File: config.mk
export PLATFORM = ihp-sg13g2
export DESIGN_NAME = isa_secuencial
export DESIGN_NICKNAME = d
export VERILOG_FILES = /design/src/rtl/isa_pkg.sv /design/src/rtl/alu_param.sv /design/src/rtl/isa_secuencial.sv
export SDC_FILE = /design/constraint.sdc
export NUM_CORES = 2
export LEC_CHECK = 0
export BUFFER_PORTS_ARGS = -buffer_cell sg13g2_buf_2
export CAP_MARGIN = 20
export CELL_PAD_IN_SITES_DETAIL_PLACEMENT = 0
export CELL_PAD_IN_SITES_GLOBAL_PLACEMENT = 1
export CORE_ASPECT_RATIO = 0.7
export CORE_UTILIZATION = 40
export CTS_CLUSTER_SIZE = 8
export DETAILED_ROUTE_END_ITERATION = 8
export GPL_ROUTABILITY_DRIVEN = 1
export GPL_TIMING_DRIVEN = 0
export HOLD_SLACK_MARGIN = 0.02
export PLACE_DENSITY = 0.66
export RECOVER_POWER = 25
export SLEW_MARGIN = 10
export SYNTH_ARGS = -nofsm -noshare
export SYNTH_HDL_FRONTEND = slang
export SYNTH_SLANG_ARGS = --single-unit
File: constraint.sdc
create_clock -name clk -period 2.77 [get_ports clk]
set_clock_uncertainty 0.15 [all_clocks]
set_input_delay 0.554 -clock clk [delete_from_list [all_inputs] [get_ports clk]]
set_output_delay 0.554 -clock clk [all_outputs]
set_load 0.1 [all_outputs]
File: src/rtl/isa_pkg.sv
// Shared definitions for the sequential ISA datapath.
//   - ALU opcode encodings and an opcode validity helper
//   - FSM state encoding
//   - instruction field offsets, derived from IMM_W and AW
// Instruction layout, MSB to LSB: A[IMM_W] B[IMM_W] mode[1] op[3] addr[AW] we[1]
package isa_pkg;

  localparam logic [2:0] OP_AND = 3'b000;
  localparam logic [2:0] OP_OR  = 3'b001;
  localparam logic [2:0] OP_ADD = 3'b010;
  localparam logic [2:0] OP_SUB = 3'b110;
  localparam logic [2:0] OP_GT  = 3'b111;

  typedef enum logic [1:0] {
    S_IDLE     = 2'b00,
    S_LEER     = 2'b01,
    S_OPERAR   = 2'b10,
    S_ENTREGAR = 2'b11
  } state_t;

  // Field offsets (LSB position of each field).
  localparam int OFF_WE   = 0;
  localparam int OFF_ADDR = 1;

  function automatic int off_op(input int aw);
    return aw + 1;
  endfunction

  function automatic int off_mode(input int aw);
    return aw + 4;
  endfunction

  function automatic int off_b(input int aw);
    return aw + 5;
  endfunction

  function automatic int off_a(input int imm_w, input int aw);
    return aw + 5 + imm_w;
  endfunction

  function automatic int inst_width(input int imm_w, input int aw);
    return 2 * imm_w + aw + 5;
  endfunction

  // True for the five implemented opcodes.
  function automatic logic op_is_valid(input logic [2:0] op);
    logic ok;
    case (op)
      OP_AND, OP_OR, OP_ADD, OP_SUB, OP_GT: ok = 1'b1;
      default:                              ok = 1'b0;
    endcase
    return ok;
  endfunction

endpackage

File: src/rtl/alu_param.sv
// Combinational ALU, DW bits wide. Operands are unsigned; unimplemented
// opcodes produce a zero result and raise the invalid-opcode flag.
module alu_param
  import isa_pkg::*;
#(
  parameter int DW = 32
) (
  input  logic [DW-1:0] a,
  input  logic [DW-1:0] b,
  input  logic [2:0]    op,
  output logic [DW-1:0] result,
  output logic          acarreo,
  output logic          op_invalida
);

  logic [DW:0] sum_s;

  assign sum_s = {1'b0, a} + {1'b0, b};

  // Opcode decode and result/flag selection.
  always_comb begin
    result      = {DW{1'b0}};
    acarreo     = 1'b0;
    op_invalida = 1'b0;
    case (op)
      OP_AND: result = a & b;
      OP_OR:  result = a | b;
      OP_ADD: begin
        result  = sum_s[DW-1:0];
        acarreo = sum_s[DW];
      end
      OP_SUB: begin
        result  = a - b;
        acarreo = (a < b);
      end
      OP_GT: begin
        if (a > b) begin
          result = {{(DW-1){1'b0}}, 1'b1};
        end else begin
          result = {DW{1'b0}};
        end
      end
      default: op_invalida = 1'b1;
    endcase
  end

endmodule

File: src/rtl/isa_secuencial.sv
// Multi-cycle ISA datapath: accepts one instruction per inst_valid/inst_ready
// handshake, optionally reads a data RAM, runs the ALU, optionally writes the
// result back, and presents result + flags on a salida_valid/salida_ready channel.
module isa_secuencial
  import isa_pkg::*;
#(
  parameter  int IMM_W  = 5,
  parameter  int DW     = 32,
  parameter  int AW     = 5,
  localparam int INST_W = 2 * IMM_W + AW + 5
) (
  input  logic              clk,
  input  logic              rst,
  input  logic              inst_valid,
  output logic              inst_ready,
  input  logic [INST_W-1:0] instruccion,
  output logic [DW-1:0]     salida,
  output logic              salida_valid,
  input  logic              salida_ready,
  output logic              acarreo,
  output logic              cero,
  output logic              op_invalida
);

  localparam int DEPTH    = 2 ** AW;
  localparam int OFF_OP   = off_op(AW);
  localparam int OFF_MODE = off_mode(AW);
  localparam int OFF_B    = off_b(AW);
  localparam int OFF_A    = off_a(IMM_W, AW);

  state_t            state_q, state_d;
  logic [INST_W-1:0] inst_q, inst_d;
  logic [DW-1:0]     rd_data_q, rd_data_d;
  logic [DW-1:0]     salida_q, salida_d;
  logic              salida_valid_q, salida_valid_d;
  logic              acarreo_q, acarreo_d;
  logic              cero_q, cero_d;
  logic              op_inv_q, op_inv_d;
  logic [DW-1:0]     ram_q [DEPTH];

  // Decoded fields of the latched instruction.
  logic [IMM_W-1:0]  a_imm_s, b_imm_s;
  logic              mode_s, we_s;
  logic [2:0]        op_s;
  logic [AW-1:0]     addr_s;
  // Fields of the incoming instruction needed for the IDLE branch.
  logic              in_mode_s, in_we_s;

  logic [DW-1:0]     ram_rd_s;
  logic              ram_we_s;
  logic [DW-1:0]     alu_a_s, alu_b_s, alu_res_s;
  logic              alu_c_s, alu_inv_s;

  assign a_imm_s   = inst_q[OFF_A +: IMM_W];
  assign b_imm_s   = inst_q[OFF_B +: IMM_W];
  assign mode_s    = inst_q[OFF_MODE];
  assign op_s      = inst_q[OFF_OP +: 3];
  assign addr_s    = inst_q[OFF_ADDR +: AW];
  assign we_s      = inst_q[OFF_WE];
  assign in_mode_s = instruccion[OFF_MODE];
  assign in_we_s   = instruccion[OFF_WE];

  // RAM word at the latched address; only consumed through registers at the
  // LEER edge, so the read behaves as a synchronous read.
  assign ram_rd_s = ram_q[addr_s];

  // Operand A comes from RAM (read in LEER) in mode 1, else the immediate.
  assign alu_a_s = mode_s ? rd_data_q : {{(DW-IMM_W){1'b0}}, a_imm_s};
  assign alu_b_s = {{(DW-IMM_W){1'b0}}, b_imm_s};

  alu_param #(.DW(DW)) u_alu (
    .a           (alu_a_s),
    .b           (alu_b_s),
    .op          (op_s),
    .result      (alu_res_s),
    .acarreo     (alu_c_s),
    .op_invalida (alu_inv_s)
  );

  // Next-state, datapath register and RAM-write decode.
  always_comb begin
    state_d   = state_q;
    inst_d    = inst_q;
    rd_data_d = rd_data_q;
    salida_d  = salida_q;
    acarreo_d = acarreo_q;
    cero_d    = cero_q;
    op_inv_d  = op_inv_q;
    ram_we_s  = 1'b0;
    case (state_q)
      S_IDLE: begin
        if (inst_valid) begin
          inst_d = instruccion;
          // mode only matters for writes; every read-only goes through LEER.
          if (!in_we_s || in_mode_s) begin
            state_d = S_LEER;
          end else begin
            state_d = S_OPERAR;
          end
        end else begin
          state_d = S_IDLE;
        end
      end
      S_LEER: begin
        rd_data_d = ram_rd_s;
        if (!we_s) begin
          salida_d  = ram_rd_s;
          acarreo_d = 1'b0;
          op_inv_d  = 1'b0;
          cero_d    = (ram_rd_s == {DW{1'b0}});
          state_d   = S_ENTREGAR;
        end else begin
          state_d = S_OPERAR;
        end
      end
      S_OPERAR: begin
        salida_d  = alu_res_s;
        acarreo_d = alu_c_s;
        op_inv_d  = alu_inv_s;
        cero_d    = (alu_res_s == {DW{1'b0}});
        ram_we_s  = we_s && !alu_inv_s;
        state_d   = S_ENTREGAR;
      end
      S_ENTREGAR: begin
        if (salida_ready) begin
          state_d = S_IDLE;
        end else begin
          state_d = S_ENTREGAR;
        end
      end
      default: state_d = S_IDLE;
    endcase
    salida_valid_d = (state_d == S_ENTREGAR);
  end

  // FSM and output registers.
  always_ff @(posedge clk) begin
    if (rst) begin
      state_q        <= S_IDLE;
      inst_q         <= {INST_W{1'b0}};
      rd_data_q      <= {DW{1'b0}};
      salida_q       <= {DW{1'b0}};
      salida_valid_q <= 1'b0;
      acarreo_q      <= 1'b0;
      cero_q         <= 1'b0;
      op_inv_q       <= 1'b0;
    end else begin
      state_q        <= state_d;
      inst_q         <= inst_d;
      rd_data_q      <= rd_data_d;
      salida_q       <= salida_d;
      salida_valid_q <= salida_valid_d;
      acarreo_q      <= acarreo_d;
      cero_q         <= cero_d;
      op_inv_q       <= op_inv_d;
    end
  end

  // Data RAM: cleared by reset, which also blocks any write at that edge.
  always_ff @(posedge clk) begin
    if (rst) begin
      for (int i = 0; i < DEPTH; i++) begin
        ram_q[i] <= {DW{1'b0}};
      end
    end else if (ram_we_s) begin
      ram_q[addr_s] <= alu_res_s;
    end else begin
      ram_q[addr_s] <= ram_q[addr_s];
    end
  end

  // inst_ready is forced low while rst is held so no instruction is taken
  // during reset; it rises in the first cycle after reset.
  assign inst_ready   = (state_q == S_IDLE) && !rst;
  assign salida       = salida_q;
  assign salida_valid = salida_valid_q;
  assign acarreo      = acarreo_q;
  assign cero         = cero_q;
  assign op_invalida  = op_inv_q;

endmodule

==> results_dict.tcl <==
set metrics [dict create \
    status "finished with violations" \
    violations "max-fanout violations, negative setup slack" \
    core-area_sq_mm 0.2624 \
    dr_total_vias 50940 \
    crit_type "reg2reg" \
    crit_path_start "inst_q[8]" \
    yosysTopAreaCell "dfrbpq_1" \
    wl_per_cell_microns 55.41 \
    setup_tns_ns -75.19 \
    required_ns 2.93 \
    hold_path_class "reg2reg" \
    tapcell.inserted 0 \
    seq_power_share 0.498 \
    tightest_slew_ns 0.5923 \
    clk_path_buf_depth 4 \
    clock-sinks 1119 \
    drt-initial-drc-count 3618 \
    synth.distinct_cells 37 \
    grt_pass1_vias 52460 \
    gp_congestion 0.6080 \
    cts_tree "built" \
    drv_fanout 1 \
    yosysWarnings 1 \
    min-delay-start "ram_q[19][26]" \
    h-tree-depth 5 \
    num-nets-final 7526 \
    synth_area_leaders "dfrbpq_1 (52%), nand3b_1 (12%), mux4_1 (11%)" \
    reg2reg_from "inst_q[8]" \
    fin_cells 7518 \
    io_pins 61 \
    drive_gt1_frac 0.1166 \
    cp-end-kind "register" \
    wl_metal2_mm 148.0 \
    dp_slack_ns -2.559 \
    antenna_found_initial 3 \
    first_pass_iters 7 \
    die_w_microns 649.7 \
    row_count 113 \
    cp.arrival_ns 3.28 \
    ys_seq_area_frac 0.5182 \
    hold_violations 0 \
    rsz0062_at_grt "yes" \
    syn-cell-area_sq_mm 0.1058 \
    start_util 0.4031 \
    port-buffer-count 59 \
    fin_ws_ns -0.3511 \
    clk_pin_slew_worst_paths_ns 0.03 \
    clk_latency_ns 0.44 \
    synth_cells 5288 \
    maxSlewViolCount 0 \
    placed_cells 7046 \
    cts-root-buf "buf_16" \
    min_period_over_period 1.127 \
    cts_made_buffers 189 \
    power.internal_w 0.03570 \
    fmax_mhz 320.4 \
    routed_via_density 6.775 \
    synth.top_cell.area_share 0.5182 \
    holdWs_ns 0.1458 \
    cpPeakStageDelay_ns 0.35 \
    ys_seq_elements 1119 \
    slew_headroom 0.7638 \
    die_height_microns 465.3 \
    ir_drop_mv 29.02 \
    crit_fanout 8 \
    p_sw_w 0.009123 \
    wl_metal4_mm 13.11 \
    crit_chain "buf_2, buf_1, nor2_1, buf_1, nand2_1, buf_2, buf_2, o21ai_1, nor3_1, nand4_1, or4_1, nor4_1, nand4_1, nor4_2, a21o_1" \
    period_needed_ns 3.121 \
    slowest_stage "nand4_1" \
    p_per_area_mw_per_mm2 325.6 \
    ys.flop_type "dfrbpq_1" \
    drc 0 \
    grt_pass1_wl_mm 537.9 \
    die-area_sq_mm 0.3023 \
    pwr-share-comb 0.142 \
    final-setup-viol-count 691 \
    grt_overflow_total 0 \
    ant_nets 0 \
    routed_wl_mm 416.6 \
    power.share.switching 0.2035 \
    p_clk_frac 0.360 \
    grt_usage 0.1714 \
    grt_max_degree 17 \
    syn_area_per_cell_sq_um 20.01 \
    critPathMostFrequentCell "buf_2" \
    hpwl_mm 343.9 \
    start_kind "register" \
    maxCapViolCount 0 \
    syn_to_final_growth_pct 30.12 \
    p_leak_nw 8759 \
    wl_metal3_mm 231.4 \
]
metal layers:
layer   share of wire  vias to the layer above  global-route usage
Metal2           0.36                    24780              0.2801
Metal1              -                    23830                   -
Metal3           0.56                     1944              0.3533
Metal4          0.031                      390            0.005340
Metal5          0.058                        -             0.03335
cell usage in the layout (no fill, tap or decap), types with 31 or more instances in the layout:
master	Yosys	layout
nand3_1	47	47
buf_16	3	328
mux4_1	310	310
buf_2	128	160
a221oi_1	31	31
and2_1	33	31
mux2_1	56	43
tiehi	1	1119
o21ai_1	1135	1135
inv_1	32	31
a21oi_1	117	100
nand2_1	183	169
nor3_1	47	41
nand3b_1	1037	1037
nor2_1	173	168
buf_8	34	184
dfrbpq_1	1119	1113
buf_4	51	113
buf_1	528	1062
kinds of logic after synthesis:
group,synth area share
simple gates,0.1770
other cells,0.00006860
flops,0.5182
compound gates,0.1171
mux,0.1213
buf+inv,0.06471
xor+xnor,0.001646
worst max-delay path, delay by kind of cell, from the launching register on:
kind,cells,cell delay (ns)
flip-flops,1,0.17
buffers and inverters,5,0.85
AO/OA/AOI/OAI,2,0.27
AND/OR/NAND/NOR,8,1.57
synth_stat cells (30+ instances only):
cell and instances:
dfrbpq_1 1119, nor2_1 173, nand3b_1 1037, nand2_1 183, buf_4 51, and2_1 33, mux2_1 56, buf_8 34
nand4_1 30, a221oi_1 31, inv_1 32, buf_2 128, mux4_1 310, nand3_1 47, nor3_1 47, a21oi_1 117
buf_1 528, o21ai_1 1135
sequential cells by signal (all words and copies together), names as in the netlist, named ones only:
name / flops
inst_q: 20
salida: 32
state_q: 2
cero: 1
acarreo: 1
ram_q: 1024
rd_data_q: 32
op_invalida: 1
salida_valid: 1
worst paths after layout:
check / endpoint / slack [ns] / cells past startpoint
setup / recovery: cero / -0.35 / 15
hold / removal: ram_q[19][26] / 0.15 / 2
setup reg to reg: cero / -0.35 / 15
hold reg to reg: ram_q[19][26] / 0.15 / 2
what timing repair did:
action	CTS	global route
gates resized for setup	663	364
pin swaps	72	108
setup buffers	157	147
hold buffers	3	0
hold endpoints to repair	3	0
setup endpoints to repair	1091	917
metrics by stage:
stage                 util  area, sq um  total power, W
floorplan                -       113900         0.02534
global placement    0.4361       114400         0.02702
detailed placement  0.4522       118700         0.02741
CTS                 0.5065       132900         0.04381
global route        0.5244       137600         0.04536
finish              0.5246       137700         0.04483
final cells by class:
| cell class | count | area [sq um] |
|---|---|---|
| fillers | 14180 | 124800 |
| flip-flops and latches | 1119 | 54830 |
| multi-input cells | 3392 | 44430 |
| repair buffers | 933 | 12420 |
| clock buffers | 201 | 9117 |
| plain buffers | 716 | 8526 |
| tie cells | 1119 | 8121 |
| inverters | 32 | 177.8 |
| diodes | 5 | 27.22 |
| clock inverters | 1 | 5.443 |
power by group through the flow:
| stage | Combinational (W) | Clock [W] | Sequential (W) |
|---|---|---|---|
| after global placement | 0.00454 | 0 | 0.0225 |
| final | 0.00637 | 0.0161 | 0.0223 |
| after global routing | 0.00643 | 0.0166 | 0.0223 |
| after detailed placement | 0.00493 | 0 | 0.0225 |
| after floorplan | 0.00281 | 0 | 0.0225 |
| after CTS | 0.00549 | 0.0160 | 0.0223 |
No activity file was read; power rests on OpenSTA's default activity.
